===== config.mk =====
export PLATFORM = asap7
export DESIGN_NAME = brick_game_ctrl
export DESIGN_NICKNAME = d
export VERILOG_FILES = /design/src/rtl/brick_game_pkg.sv /design/src/rtl/brick_game_ctrl_btn_edge.sv /design/src/rtl/brick_game_ctrl.sv
export SDC_FILE = /design/constraint.sdc
export NUM_CORES = 1
export LEC_CHECK = 0
export ABC_AREA = 0
export BUFFER_PORTS_ARGS = -buffer_cell BUFx2_ASAP7_75t_R
export CORE_MARGIN = 0.75
export CORE_UTILIZATION = 37
export CORNER = TC
export DETAILED_ROUTE_END_ITERATION = 7
export GPL_ROUTABILITY_DRIVEN = 1
export SKIP_LAST_GASP = 1
export SLEW_MARGIN = 5
export SYNTH_ARGS = -nofsm -noshare
export SYNTH_HDL_FRONTEND = slang
export SYNTH_SLANG_ARGS = --single-unit
export TNS_END_PERCENT = 5

===== constraint.sdc =====
# times in ps, capacitances in fF
create_clock -name clk -period 410 [get_ports clk]
set_input_delay 41 -clock clk [delete_from_list [all_inputs] [get_ports clk]]
set_output_delay 41 -clock clk [all_outputs]
set_load 5 [all_outputs]

===== src/rtl/brick_game_pkg.sv =====
// Shared definitions for the brick shooter game-flow controller.
package brick_game_pkg;

  typedef enum logic [1:0] {
    ST_IDLE  = 2'd0,
    ST_PLAY  = 2'd1,
    ST_CLEAR = 2'd2,
    ST_OVER  = 2'd3
  } state_e;

  localparam int unsigned SCORE_W         = 10;
  localparam int unsigned SCORE_PER_BRICK = 10;
  localparam int unsigned SCORE_MAX       = 1023;

  // Adds one brick's worth of points, clamping at the top of the score range.
  function automatic logic [SCORE_W-1:0] score_add(input logic [SCORE_W-1:0] s);
    logic [SCORE_W:0] sum;
    sum = {1'b0, s} + (SCORE_W+1)'(SCORE_PER_BRICK);
    return (sum > (SCORE_W+1)'(SCORE_MAX)) ? SCORE_W'(SCORE_MAX) : sum[SCORE_W-1:0];
  endfunction

endpackage


===== src/rtl/brick_game_ctrl_btn_edge.sv =====
// Two-flop synchronizer for a raw button, followed by a registered rising-edge pulse.
module btn_edge (
  input  logic i_clk,
  input  logic i_rst,
  input  logic i_btn,
  output logic o_pulse
);

  logic [2:0] r_sync;

  always_ff @(posedge i_clk) begin
    if (i_rst) begin
      r_sync  <= 3'b000;
      o_pulse <= 1'b0;
    end else begin
      r_sync  <= {r_sync[1:0], i_btn};
      o_pulse <= r_sync[1] & ~r_sync[2];
    end
  end

endmodule


===== src/rtl/brick_game_ctrl.sv =====
// Game-flow sequencer: level start, brick movement, firing, scoring and game-over/victory.
module brick_game_ctrl
  import brick_game_pkg::*;
#(
  parameter int unsigned NUM_BRICKS    = 5,
  parameter int unsigned MAX_LEVEL     = 4,
  parameter int unsigned START_SPEED   = 6,
  parameter int unsigned FIRE_COOLDOWN = 16,
  parameter int unsigned CLEAR_HOLD    = 120
) (
  input  logic         clk,
  input  logic         rst,
  input  logic         game_tick,
  input  logic         btnS,
  input  logic         btnU,
  input  logic         brick_hit,
  input  logic         brick_reached_player,
  input  logic         player_at_top,
  input  logic         bullet_active,
  output logic [1:0]   state,
  output logic         level_init,
  output logic         fire_req,
  output logic         move_en,
  output logic         win_flight,
  output logic [3:0]   speed,
  output logic [2:0]   level,
  output logic [2:0]   bricks_left,
  output logic [9:0]   score,
  output logic         gameover,
  output logic         victory
);

  localparam int unsigned CD_W   = $clog2(FIRE_COOLDOWN + 1);
  localparam int unsigned HOLD_W = $clog2(CLEAR_HOLD + 1);

  state_e              r_state;
  logic [CD_W-1:0]     r_cooldown;
  logic [HOLD_W-1:0]   r_hold;
  logic                w_start;
  logic                w_fire;
  logic                w_fire_ok;
  logic                w_clear_exit;
  logic [3:0]          w_half_speed;

  btn_edge u_start (.i_clk(clk), .i_rst(rst), .i_btn(btnS), .o_pulse(w_start));
  btn_edge u_fire  (.i_clk(clk), .i_rst(rst), .i_btn(btnU), .o_pulse(w_fire));

  assign state        = 2'(r_state);
  assign w_fire_ok    = (r_state == ST_PLAY) && w_fire && !bullet_active && (r_cooldown == '0);
  assign w_clear_exit = player_at_top || (r_hold >= HOLD_W'(CLEAR_HOLD));
  assign w_half_speed = ((speed >> 1) == 4'd0) ? 4'd1 : (speed >> 1);

  always_ff @(posedge clk) begin
    if (rst) begin
      r_state     <= ST_IDLE;
      r_cooldown  <= '0;
      r_hold      <= '0;
      level_init  <= 1'b0;
      fire_req    <= 1'b0;
      move_en     <= 1'b0;
      win_flight  <= 1'b0;
      speed       <= 4'(START_SPEED);
      level       <= 3'd0;
      bricks_left <= 3'd0;
      score       <= '0;
      gameover    <= 1'b0;
      victory     <= 1'b0;
    end else begin
      level_init <= 1'b0;
      fire_req   <= 1'b0;
      if (game_tick && (r_cooldown != '0)) r_cooldown <= r_cooldown - 1'b1;

      case (r_state)
        ST_IDLE: begin
          if (w_start) begin
            level_init  <= 1'b1;
            level       <= 3'd1;
            speed       <= 4'(START_SPEED);
            score       <= '0;
            bricks_left <= 3'(NUM_BRICKS);
            victory     <= 1'b0;
            r_cooldown  <= '0;
            move_en     <= 1'b1;
            r_state     <= ST_PLAY;
          end
        end

        ST_PLAY: begin
          if (w_fire_ok) begin
            fire_req   <= 1'b1;
            r_cooldown <= CD_W'(FIRE_COOLDOWN);
          end
          if (brick_hit) begin
            score <= score_add(score);
            if (bricks_left != 3'd0) bricks_left <= bricks_left - 1'b1;
          end
          // A collision ends the game even when the same cycle clears the last brick.
          if (brick_reached_player) begin
            r_state  <= ST_OVER;
            gameover <= 1'b1;
            move_en  <= 1'b0;
          end else if (brick_hit && (bricks_left <= 3'd1)) begin
            r_state    <= ST_CLEAR;
            move_en    <= 1'b0;
            win_flight <= 1'b1;
            r_hold     <= '0;
          end
        end

        ST_CLEAR: begin
          if (game_tick && (r_hold < HOLD_W'(CLEAR_HOLD))) r_hold <= r_hold + 1'b1;
          if (w_clear_exit) begin
            win_flight <= 1'b0;
            if (level >= 3'(MAX_LEVEL)) begin
              r_state  <= ST_OVER;
              gameover <= 1'b1;
              victory  <= 1'b1;
            end else begin
              level       <= level + 1'b1;
              speed       <= w_half_speed;
              bricks_left <= 3'(NUM_BRICKS);
              level_init  <= 1'b1;
              r_cooldown  <= '0;
              move_en     <= 1'b1;
              r_state     <= ST_PLAY;
            end
          end
        end

        ST_OVER: begin
          if (w_start) begin
            r_state  <= ST_IDLE;
            gameover <= 1'b0;
          end
        end

        default: r_state <= ST_IDLE;
      endcase
    end
  end

endmodule


; ---- After elaboration in Yosys (flattened, before gate mapping)
; Cells that the tools add are included.
[totals]
wordCells = 132
register_bits = 48
output_inout_bits = 28
[op_classes]
n_reduce_logical = 28
n_addsub = 5
n_mux = 57
n_eq_ne = 15
n_bitwise = 5
n_lt_le_gt_ge = 5
[ops]
columns = operator, n
row1 = 10-bit 2-to-1 mux, 3
row2 = 3-bit 2-to-1 mux, 9
row3 = 5-bit 2-to-1 mux, 5
row4 = 7-bit 2-to-1 mux, 3
row5 = 10-bit case mux with 2 select lines, 1
row6 = 4-bit AND reduction, 5
row7 = 1-bit 2-to-1 mux, 16
row8 = 5-bit case mux with 3 select lines, 1
row9 = "2-bit inequality test, second input constant", 7
row10 = 7-bit case mux with 2 select lines, 1
row11 = 2-bit 2-to-1 mux, 6
row12 = 4-bit 2-to-1 mux, 3
row13 = "10-bit by 4-bit adder with 11-bit output, second input constant", 1
row14 = "11-bit by 10-bit greater-than comparator with 1-bit output, second input constant", 1
row15 = 5-bit AND reduction, 2
row16 = 3-bit case mux with 3 select lines, 1
row17 = 3-bit nonzero test, 3
row18 = "2-bit by 1-bit inequality test with 1-bit output, second input constant", 4
row19 = 2-bit case mux with 4 select lines, 1
row20 = 4-bit case mux with 2 select lines, 1
row21 = "7-bit by 1-bit adder with 7-bit output, second input constant", 1
row22 = "7-bit >= comparator, second input constant", 1
row23 = "7-bit less-than comparator, second input constant", 1
row24 = 1-bit logical AND, 6
row25 = other kinds (23), 32

; ---- Longest topological paths before layout
; Gate-level depths: netlist of run 1.
[depth]
depth_word = 6
ltp_mapped = 7
depth_no_buf = 5

; ---- Modules after synthesis
; A second synthesis of run 1 with hierarchy kept.
[unflattened]
hier_cells = 262
area_unflattened_um2 = 33.301
[modules_own_cells]
columns = mod, instances, area_per_inst_um2, cells_each
row1 = brick_game_ctrl, 1, 29.860, 242
row2 = btn_edge, 2, 1.720, 10

; ---- Worst setup path before layout of run 1
; OpenSTA, ideal clock, no wires.
[synth_timing]
path_type = register to register
from = register score[2]
to = register score[3]
path_stages_with_launch = 6
period_less_slack_ps = 272.7
slack_ps = 137.3
arrival_ps = 252.2
required_time_ps = 389.5
setup_ps = 20.5
path_buffers = 0
cell_sequence = DFFHQNx1 OA21x2 OR4x2 OR3x2 OA211x2 NOR2x2
[synth_between]
elab_chain_len = 5
[synth_rtl]
columns = element, line_no
row1 = start: declaration, brick_game_ctrl.sv:28  ; output logic [9:0] score,
row2 = start signal: assignment, brick_game_ctrl.sv:94  ; score <= score_add(score);
row3 = 10-bit by 4-bit adder with 11-bit output *, brick_game_pkg.sv:18  ; sum = {1'b0, s} + (SCORE_W+1)'(SCORE_PER_BRICK);
row4 = 11-bit by 10-bit greater-than comparator with 1-bit output, brick_game_pkg.sv:19  ; return (sum > (SCORE_W+1)'(SCORE_MAX)) ? SCORE_W'(SCORE_MAX) : sum[SCORE_W-1:0];
row5 = 10-bit 2-to-1 mux *, brick_game_pkg.sv:19
row6 = 10-bit 2-to-1 mux *, brick_game_ctrl.sv:93  ; if (brick_hit) begin
row7 = 10-bit case mux with 2 select lines *, brick_game_ctrl.sv:73  ; case (r_state)
; Every way passes the cells marked *; elsewhere a longest branch is shown, timed or not. The select of a mux whose other input is x is not followed.
; A chain may end at the register's enable or synchronous reset.

; ---- Worst setup path after layout of run 1
[layout_timing]
from = register r_state[0], in the netlist state[0]
to = register r_cooldown[0]
[layout_between]
elab_chain_len = 6
elab_cells_between_ends = 8
cone_classes = 2 x eq/ne / 2 x mux / 4 x reduce/logical
[layout_rtl]
columns = element, line_no
row1 = start: declaration, brick_game_ctrl.sv:36  ; state_e r_state;
row2 = start signal: assignment, brick_game_ctrl.sv:55  ; r_state <= ST_IDLE;
row3 = start signal: assignment, brick_game_ctrl.sv:84  ; r_state <= ST_PLAY;
row4 = start signal: assignment, brick_game_ctrl.sv:99  ; r_state <= ST_OVER;
row5 = 2-bit by 1-bit == test with 1-bit output, "brick_game_ctrl.sv:49, brick_game_ctrl.sv:73"
row6 = 1-bit logical AND (3 in series), brick_game_ctrl.sv:49  ; assign w_fire_ok = (r_state == ST_PLAY) && w_fire && !bullet_active && (r_cooldown == '0);
row7 = 5-bit 2-to-1 mux, brick_game_ctrl.sv:89  ; if (w_fire_ok) begin
row8 = 5-bit case mux with 3 select lines *, brick_game_ctrl.sv:73
row9 = end signal: assignment, brick_game_ctrl.sv:71  ; if (game_tick && (r_cooldown != '0)) r_cooldown <= r_cooldown - 1'b1;
row10 = end signal: assignment, brick_game_ctrl.sv:91  ; r_cooldown <= CD_W'(FIRE_COOLDOWN);
row11 = end: declaration, brick_game_ctrl.sv:37  ; logic [CD_W-1:0] r_cooldown;
; Every way passes the cells marked *; elsewhere a longest branch is shown, timed or not.

==> results.toml, run 1 <==
[grt]
overflow = 0
grt_pass1_wl_um = 1008
grt_max_degree = 19
grt_pass1_vias = 2221
track_usage_pct = 6.352

[layout]
stdcell_count = 378
drive_gt1_share_pct = 32.79
synthToLayoutAreaGrowth_pct = 13.90
utilization_pct = 42.84
num_antenna_cells = 0
layout.nets = 316
layout.cells.most_common = "DFFHQNx1"
layout_common_cells = "DFFHQNx1, BUFx2, INVx1"

[floorplan]
fp-row-count = 35
chipWidth_um = 11.06
dieArea_um2 = 122.2
start_util_pct = 37.61
core_um2 = 89.81
io_pins = 37
die_y_um = 11.06

[critical_path]
crit_type = "reg -> reg"
crit_chain = "AND4x2 -> OR3x2 -> AND3x2 -> OA21x2"
endpoint_kind = "flip-flop"
crit_slowest_cell = "DFFHQNx1"
cpPeakStageDelay_ps = 116
worstPathArrival_ps = 364
required_ps = 456
start_kind = "flip-flop"
crit_fanout = 17

[outcome]
status = "complete, no violations"

[detailed_routing]
drt_first_pass_iters = 3
route.detailed.drc = 0
ant_nets = 0
route.m4.wl_um = 35
wirelength_um = 613
via_count = 2361
wl_m3_um = 305
drt_iter0_drc = 37
via_per_inst = 6.246
routedWlPerCell_um = 1.622
m2_length_um = 249

[pwr]
p_clk_share_pct = 16.4
switching_power_mw = 0.1596
switching_share_pct = 39.05
pwr-share-seq_pct = 44.8
total_power_mw = 0.4088
ir_drop_uv = 2171
internal_power_mw = 0.2492
p_leak_nw = 34.89
pwr_density_cell_nw_per_um2 = 10630
p_comb_share_pct = 38.8

[sta]
fin_crit_sh_pct = 77.50
clock_skew_ps = 5.229
max_freq_mhz = 3147
tightest_slew_ps = 134.2
hold_ws_ps = 9.348
slew_headroom_pct = 58.05
setup_tns_ps = 0
drv_slew = 0
finalSetupViolCount = 0
fin_crit_ps = 317.8
grt_setup_unrepaired = "no"
hold_viol = 0

[place]
dp.cells = 368
port_buffers = 35
gp_congestion = 0.5267
detailedPlacementHpwl_um = 454

[yosys]
syn_nets = 280
synth.distinct_cells = 32
syn_avg_cell_area_um2 = 0.1247
synthFlopType = "DFFHQNx1"
synthArstFlopShare_pct = 0
synth_area_leader_cell = "DFFHQNx1"
synth_area_leaders = "DFFHQNx1, NAND2x1, AOI21x1"
ys_seq_area_share_pct = 40.57
ys_ff_latch = 47
synth_top_cell_area_share_pct = 40.57
syn_area_um2 = 33.78
synth-warning-count = 1
syn_inst = 271

[run]
maxCapViolCount = 0

[clock_network]
numCtsBuffers = 5
cts_buffer_depth = 2
cts_root_buf = "BUFx2"
insertion_delay_ps = 56
cts.htree.levels = 2
clk_pin_slew_ps = 43
cts.sinks = 47
tritoncts = "built"
cts_resized = 0

[min_path]
min_path_type = "in -> reg"
-- power groups by stage --
stage / Sequential [mW] / Clock [mW] / Combinational (mW)
2_1_floorplan: 0.183 / 0 / 0.145
3_3_place_gp: 0.190 / 0 / 0.160
3_5_place_dp: 0.190 / 0 / 0.160
4_1_cts: 0.183 / 0.0687 / 0.160
5_1_grt: 0.185 / 0.0725 / 0.167
6_report: 0.183 / 0.0669 / 0.159
-- metrics by stage --
| stage | setup slack (ps) | area, um^2 |
|---|---|---|
| final | 92.24 | 38.48 |
| after CTS | 93.98 | 38.48 |
| after global routing | 84.59 | 38.48 |
| after detailed placement | 98.02 | 37.66 |
| after floorplan | 137.3 | 33.78 |
| after global placement | 103.5 | 37.66 |
-- synth_stat cells, types with 5 or more instances --
cell      instances
DFFHQNx1         47
INVx1            35
NAND2x1          23
OR3x1            19
AND3x1           15
AO21x1           15
AOI21x1          15
NOR2x1           14
OA21x2           14
AND2x2           10
OA211x2          10
BUFx2             7
OR2x2             7
OR4x1             7
OAI21x1           6
AND4x1            5
-- metal layers --
metal | GRT usage [%] | up-vias | part of all wire [%]
M7 | 0 | - | 0
M4 | 2.237 | 32 | 5.7
M2 | 13.97 | 1244 | 41
M6 | 0 | 0 | 0
M3 | 12.80 | 96 | 50
M5 | 1.948 | 0 | 3.4
M1 | - | 989 | -
-- final cells by class --
| cell class | instances | area (um^2) |
|---|---|---|
| Clock buffer | 8 | 0.6707 |
| Fill cell | 501 | 51.34 |
| Inverter | 36 | 1.589 |
| Multi-Input combinational cell | 176 | 17.47 |
| Sequential cell | 47 | 13.71 |
| Tap cell | 70 | 2.041 |
| Tie cell | 1 | 0.04374 |
| Timing Repair Buffer | 40 | 2.960 |
-- registers in the layout, summed over array words and instances (netlist names), 2 cells and up --
register,count
u_fire.r_sync,3
r_hold,7
level,3
r_cooldown,5
u_start.r_sync,3
speed,3
bricks_left,3
state,2
score,10
-- logic make-up (layout without fill, tap and decap cells) --
logic type             count (synthesis)  count (layout)  synth area share, %
AO/OA/AOI/OAI                         65              65                21.36
XOR/XNOR                               1               1               0.4748
buffers and inverters                 47              84                7.596
flip-flops                            47              47                40.57
other                                  1               1               0.1295
AND/OR/NAND/NOR                      110             110                29.87
-- worst max-delay path, delay by kind of cell, from the launching register on --
family | cells | cell delay (ps)
AND/OR/NAND/NOR | 3 | 163
flip-flops | 1 | 116
AO/OA/AOI/OAI | 1 | 24
-- timing repair --
item | in CTS | in global routing
setup endpoints to repair | 0 | 0
setup buffers | 0 | 0
hold endpoints to repair | 2 | 0
hold buffers | 2 | 0
-- path summary, 6_finish.rpt --
kind,startpoint,end,slack (ps),cells after the start
setup / recovery,state[0],r_cooldown[0],92,4
hold / removal,bullet_active,fire_req,9,3
setup reg to reg,state[0],r_cooldown[0],92,4
hold reg to reg,u_fire.r_sync[0],u_fire.r_sync[1],45,1
Power figures use the tool's default switching activity.
==> run 2: changes to the inputs <==
--- a/config.mk
+++ b/config.mk
@@ -5,7 +5,7 @@
 export SDC_FILE = /design/constraint.sdc
 export NUM_CORES = 1
 export LEC_CHECK = 0
-export ABC_AREA = 0
+export ABC_AREA = 1
 export BUFFER_PORTS_ARGS = -buffer_cell BUFx2_ASAP7_75t_R
 export CORE_MARGIN = 0.75
 export CORE_UTILIZATION = 37
==> constraint.sdc (replaced) <==
# times in ps, capacitances in fF
create_clock -name clk -period 270 [get_ports clk]
set_input_delay 27 -clock clk [delete_from_list [all_inputs] [get_ports clk]]
set_output_delay 27 -clock clk [all_outputs]
set_load 5 [all_outputs]
==> run 2 against run 1 <==
Combinational power shrank 6%; highest routed layer unchanged; clock skew grew 0.58 ps; register-to-register slack lost 83 ps; wire length grew 8.0%; via count grew 7.0%.
==> results.toml, run 2 <==
[detailed_routing]
ant_nets = 0
drt_first_pass_iters = 2
route.detailed.drc = 0
via_count = 2526
via_per_inst = 5.728
wl_m3_um = 309
drt_iter0_drc = 40
wirelength_um = 662
m2_length_um = 283
route.m4.wl_um = 48
routedWlPerCell_um = 1.501

[critical_path]
crit_slowest_cell = "DFFHQNx1"
r2r_start = "state[0]"
reg2reg_slack_ps = 9
reg2reg_depth = 7
crit_type = "reg -> reg"
crit_path_start = "state[0]"
crit_chain = "BUFx6f -> NAND2x2 -> INVx6 -> NAND3x2 -> NAND2x2 -> NAND2x2 -> AND3x2"
cpPeakStageDelay_ps = 60
crit_fanout = 8
start_kind = "flip-flop"
cp_common_cell = "NAND2x2"
r2r-end = "r_hold[0]"
worstPathArrival_ps = 305
endpoint_kind = "flip-flop"
path_buf_inv = 2
critical-path-top-delay-family = "simple AND/OR/NAND/NOR gates"
required_ps = 315

[min_path]
whs_endpoint = "fire_req"
min_path_type = "in -> reg"
hp-start = "bullet_active"
timing.hold.worst_path_depth = 4

[place]
gp_congestion = 0.5308
detailedPlacementHpwl_um = 517.5
port_buffers = 35
place_area_um2 = 44.12

[sta]
grt_setup_unrepaired = "yes"
slew_headroom_pct = 60.32
fin_crit_ps = 260.6
hold_viol = 0
fin_crit_sh_pct = 96.51
clock_skew_ps = 5.810
max_freq_mhz = 3838
tightest_slew_ps = 127.0
drv_slew = 0
finalSetupViolCount = 0

[layout]
drive_gt1_share_pct = 29.97
largestRegisters = "score x10, r_hold x7, r_cooldown x5"
layout.cells.most_common = "INVx1"
largest_reg_flops = 10
top_register = "score"
synthToLayoutAreaGrowth_pct = 16.10
num_antenna_cells = 0
finalInstanceArea_um2 = 45.20
layout.nets = 375
layout_common_cells = "INVx1, DFFHQNx1, BUFx2"

[clock_network]
cts.htree.levels = 2
insertion_delay_ps = 58
tritoncts = "built"
post-cts-setup-buffer-count = 0
numCtsBuffers = 5
cts_root_buf = "BUFx2"
cts_buffer_depth = 2
clk_pin_slew_ps = 43
cts.sinks = 47

[yosys]
synth_top_cell_area_share_pct = 35.21
syn_inst = 314
syn_nets = 323
synth_area_leader_cell = "DFFHQNx1"
syn_avg_cell_area_um2 = 0.1240
syn_area_um2 = 38.93
ys_seq_area_share_pct = 35.21
synth_area_leaders = "DFFHQNx1, NOR2x1, AOI21x1"
ys_ff_latch = 47
synthArstFlopShare_pct = 0
synth.distinct_cells = 31
synthFlopType = "DFFHQNx1"
synth-warning-count = 1
netlist_top_cells_count = "DFFHQNx1, INVx1, NOR2x1, NAND2x1, AOI21x1"

[floorplan]
start_util_pct = 38.18
die_y_um = 11.76
dieArea_um2 = 138.2
chipWidth_um = 11.76
core_um2 = 102.0
fp-row-count = 37
io_pins = 37

[grt]
track_usage_pct = 6.427
grt_pass1_wl_um = 1147
grt_pass1_vias = 2551
overflow = 0
grt_max_degree = 29

[pwr]
ir_drop_uv = 4932
total_power_mw = 0.4877
p_leak_nw = 41.54
pwr_density_cell_nw_per_um2 = 10790

[outcome]
status = "complete, no violations"

[run]
maxCapViolCount = 0
==> run 2: cell count changes in the layout (fill, tap and decap cells not counted), sizes merged, moves of 11 or more <==
cell and delta:
NOR2 +28, OR3 -15, BUF +11, NAND3 +12
INV +21, AOI21 +15, NAND2 +15
==> run 2: per-stage QoR <==
| step | TNS, ps | util (%) | std cells | hold slack [ps] | worst slack [ps] |
|---|---|---|---|---|---|
| after floorplan | 0 | - | 314 | 34.06 | 6.299 |
| after global placement | 0 | 43.27 | 429 | 49.00 | 17.29 |
| after detailed placement | 0 | 43.27 | 429 | 49.71 | 14.48 |
| after CTS | 0 | 44.22 | 441 | 10.57 | 7.093 |
| after global routing | -1.534 | 44.33 | 441 | 10.14 | -0.7035 |
| final | 0 | 44.33 | 441 | 10.94 | 9.416 |
==> run 2: what timing repair did <==
action                     in CTS  in global routing
resized for setup               0                  2
hold buffers                    4                  0
hold endpoints to repair        2                  0
setup endpoints to repair       0                  7
==> run 2: worst min-delay path, cell delays in order <==
cell and delay [ps]:
BUFx2 14, NOR3x1 13, NAND2x1 20, NOR2x1 12
==> run 2: cells by family after synthesis <==
| kind of cell | synth area share [%] |
|---|---|
| compound gates | 21.72 |
| simple gates | 32.88 |
| other cells | 0.1124 |
| buf+inv | 8.839 |
| flops | 35.21 |
| xor+xnor | 1.236 |
==> run 2: power breakdown <==
group	internal, mW	switching (mW)	leakage, nW	total [mW]
sequential	0.227	0.00934	10.4	0.237
combinational	0.0574	0.0930	30.4	0.150
clock	0.0358	0.0648	0.682	0.101
==> run 2: cell type report <==
| class | instances | area, um^2 |
|---|---|---|
| multi-input cells | 203 | 21.86 |
| tie cells | 1 | 0.04374 |
| well taps | 74 | 2.158 |
| clock buffers | 8 | 0.6707 |
| inverters | 57 | 2.799 |
| fillers | 551 | 56.76 |
| repair buffers | 51 | 3.951 |
| flip-flops and latches | 47 | 13.72 |
==> run 2: layer usage <==
| metal | part of all wire, % | global-route usage, % | vias to the layer above |
|---|---|---|---|
| M1 | - | - | 1091 |
| M2 | 43 | 14.38 | 1327 |
| M3 | 47 | 12.59 | 85 |
| M4 | 7.3 | 2.515 | 23 |
| M5 | 3.2 | 1.911 | 0 |
| M6 | 0 | 0 | 0 |
| M7 | 0 | 0 | - |
==> run 2: worst max path at each step <==
stage | endpoint | slack, ps | cells after the start
2_1_floorplan | score[1] | 6 | 8
3_3_place_gp | level[1] | 17 | 8
3_5_place_dp | r_hold[0] | 14 | 8
4_1_cts | level[1] | 7 | 8
5_1_grt | bricks_left[2] | -0.7 | 8
6_report | r_hold[0] | 9 | 7
==> run 3: changes to the inputs <==
--- a/config.mk
+++ b/config.mk
@@ -12,9 +12,12 @@
 export CORNER = TC
 export DETAILED_ROUTE_END_ITERATION = 7
 export GPL_ROUTABILITY_DRIVEN = 1
+export RECOVER_POWER = 50
 export SKIP_LAST_GASP = 1
 export SLEW_MARGIN = 5
 export SYNTH_ARGS = -nofsm -noshare
 export SYNTH_HDL_FRONTEND = slang
+export SYNTH_HIERARCHICAL = 1
+export SYNTH_MINIMUM_KEEP_SIZE = 0
 export SYNTH_SLANG_ARGS = --single-unit
 export TNS_END_PERCENT = 5
==> run 3 against run 2 <==
Sequential power grew 20%; highest routed layer unchanged; critical path type unchanged; sequential share of layout area grew 0.70 points; non-clock buffer count grew 10; total power grew 51%.
==> results.toml, run 3 <==
[clock_network]
cts_root_buf = "BUFx2"
insertion_delay_ps = 57
tritoncts = "built"
cts_buffer_depth = 2
cts.sinks = 47
clk_pin_slew_ps = 41
numCtsBuffers = 5
cts.htree.levels = 2

[grt]
track_usage_pct = 5.892
grt_use_m3_pct = 12.03
grt_pass1_wl_um = 1044
grt_max_degree = 16
top_usage_layer = "M2"
grt_pass1_vias = 2455
grt.m4_usage_pct = 1.705
overflow = 0
m2_usage_pct = 13.11

[yosys]
ys_seq_area_share_pct = 36.88
ys_ff_latch = 47
syn_inst = 303
syn_nets = 312
synthArstFlopShare_pct = 0
synth_area_leader_cell = "DFFHQNx1"
syn_avg_cell_area_um2 = 0.1227
synth_area_leaders = "DFFHQNx1, AOI21x1, NOR2x1"
syn_area_um2 = 37.16
synth_top_cell_area_share_pct = 36.88
synthFlopType = "DFFHQNx1"
netlist_top_cells_count = "INVx1, DFFHQNx1, AOI21x1, NOR2x1, NAND2x1"
synth-warning-count = 34
synth_most_common_cell = "INVx1"
synth.distinct_cells = 29

[sta]
fin_crit_ps = 268.7
hold_viol = 0
grt_setup_unrepaired = "yes"
clock_skew_ps = 5.789
max_freq_mhz = 3721
slew_headroom_pct = 70.77
setup_tns_ps = 0
fin_crit_sh_pct = 99.53
drv_slew = 0
tightest_slew_ps = 93.52
finalSetupViolCount = 0

[layout]
layout_common_cells = "INVx1, BUFx2, DFFHQNx1"
layout.nets = 373
largest_reg_flops = 10
drive_gt1_share_pct = 30.68
multi_input_area_um2 = 20.14
largestRegisters = "score x10, r_hold x7, r_cooldown x5"
synthToLayoutAreaGrowth_pct = 18.99
num_antenna_cells = 0
layout.area.seq_um2 = 13.73
layout.cells.most_common = "INVx1"
fill_cells = 520
stdcell_count = 437
top_register = "score"

[critical_path]
worstPathArrival_ps = 313
reg2reg_slack_ps = 1
r2r_start = "state[0]"
endpoint_kind = "flip-flop"
reg2reg_depth = 7
crit_type = "reg -> reg"
start_kind = "flip-flop"
crit_fanout = 10
r2r-end = "level[1]"
required_ps = 314

[floorplan]
chipWidth_um = 11.52
dieArea_um2 = 132.8
start_util_pct = 38.27
core_um2 = 97.10
fp-row-count = 36
die_y_um = 11.52
io_pins = 37

[pwr]
p_leak_nw = 40.06
ir_drop_uv = 3911
pwr_density_cell_nw_per_um2 = 16620
total_power_mw = 0.7350

[run]
maxCapViolCount = 0

[min_path]
hp-start = "brick_reached_player"
min_path_type = "in -> reg"
timing.hold.worst_path_depth = 4
whs_endpoint = "state[0]"

[detailed_routing]
via_per_inst = 5.670
via_count = 2478
drt_iter0_drc = 32
ant_nets = 0
wirelength_um = 606
route.detailed.drc = 0
drt_first_pass_iters = 2
routedWlPerCell_um = 1.387

[place]
port_buffers = 35
gp_congestion = 0.5250
detailedPlacementHpwl_um = 482.6
dp.cells = 419

[outcome]
status = "complete, no violations"
[run 3: cell types whose count changed in the layout (fill, tap and decap cells not counted), moves of 5 or more]
cell / before / now
OAI21x1: 15 / 8
NOR2x1: 40 / 34
INVx1: 47 / 53
AOI21x1: 30 / 38
BUFx3: 11 / 17
NAND2x1: 29 / 24
NAND2x2: 9 / 4
AND2x2: 11 / 5
XOR2x2: 2 / 7
[run 3: cell type report]
type                       count  share of cell area [%]
clock buffer                   7                   1.550
clock inverter                 1                  0.1649
inverter                      59                   6.231
multi-input combinational    189                   45.53
sequential                    47                   31.06
tap                           72                   4.748
tie                            1                 0.09891
timing repair buffer          61                   10.62
[run 3: layer usage]
metal | up-vias | routed length [um]
M4 | 30 | 28
M3 | 81 | 296
M2 | 1294 | 261
M1 | 1073 | -
M5 | 0 | 19
M6 | 0 | 0
M7 | - | 0
[run 3: worst max-delay path, cell delays in order, from the launching register on]
cell and delay (ps):
DFFHQNx2 73, BUFx3 29, AND3x1 28, AOI21x1 22
NAND2x2 42, NOR2x2 20, XOR2x2 32, NOR2x2 9
[run 3: timing repair]
| action | CTS | global route |
|---|---|---|
| pin swaps | 0 | 1 |
| resized for setup | 1 | 1 |
| gates cloned | 0 | 0 |
| hold endpoints to repair | 7 | 1 |
| hold buffers | 7 | 1 |
| endpoints found under the setup margin | 11 | 24 |
| setup buffers | 2 | 0 |
[run 3: cell families (layout without fill, tap and decap cells)]
family / Yosys count / count (layout) / share of synthesized area, %
AO/OA/AOI/OAI: 73 / 73 / 21.66
XOR/XNOR: 7 / 7 / 3.021
buffers and inverters: 66 / 128 / 9.023
flip-flops: 47 / 47 / 36.88
other: 1 / 1 / 0.1177
AND/OR/NAND/NOR: 109 / 109 / 29.31
[run 3: power breakdown]
part / internal (mW) / switching, mW
clock network: 0.0427 / 0.0659
registers: 0.256 / 0.0274
logic: 0.129 / 0.213
[run 3: worst max path at each step]
stage	start	endpoint	slack, ps	depth (start not counted)
finish	state[0]	level[1]	1	7
global route	state[0]	r_hold[4]	-8	8
CTS	state[1]	score[1]	-0.7	6
detailed placement	state[1]	r_hold[4]	-1	7
global placement	state[1]	r_hold[4]	3	7
floorplan	state[0]	level[1]	-10	8
[run 3: metrics by stage]
| step | util [%] | hold WS (ps) | setup WS, ps | cell area [um^2] |
|---|---|---|---|---|
| final | 45.54 | 6.279 | 1.264 | 44.22 |
| after global routing | 45.54 | 3.817 | -7.931 | 44.22 |
| after detailed placement | 43.96 | 47.82 | -1.307 | 42.69 |
| after CTS | 45.47 | 0.6928 | -0.7174 | 44.15 |
| after global placement | 43.96 | 47.39 | 2.892 | 42.69 |
| after floorplan | - | 22.50 | -9.775 | 37.24 |
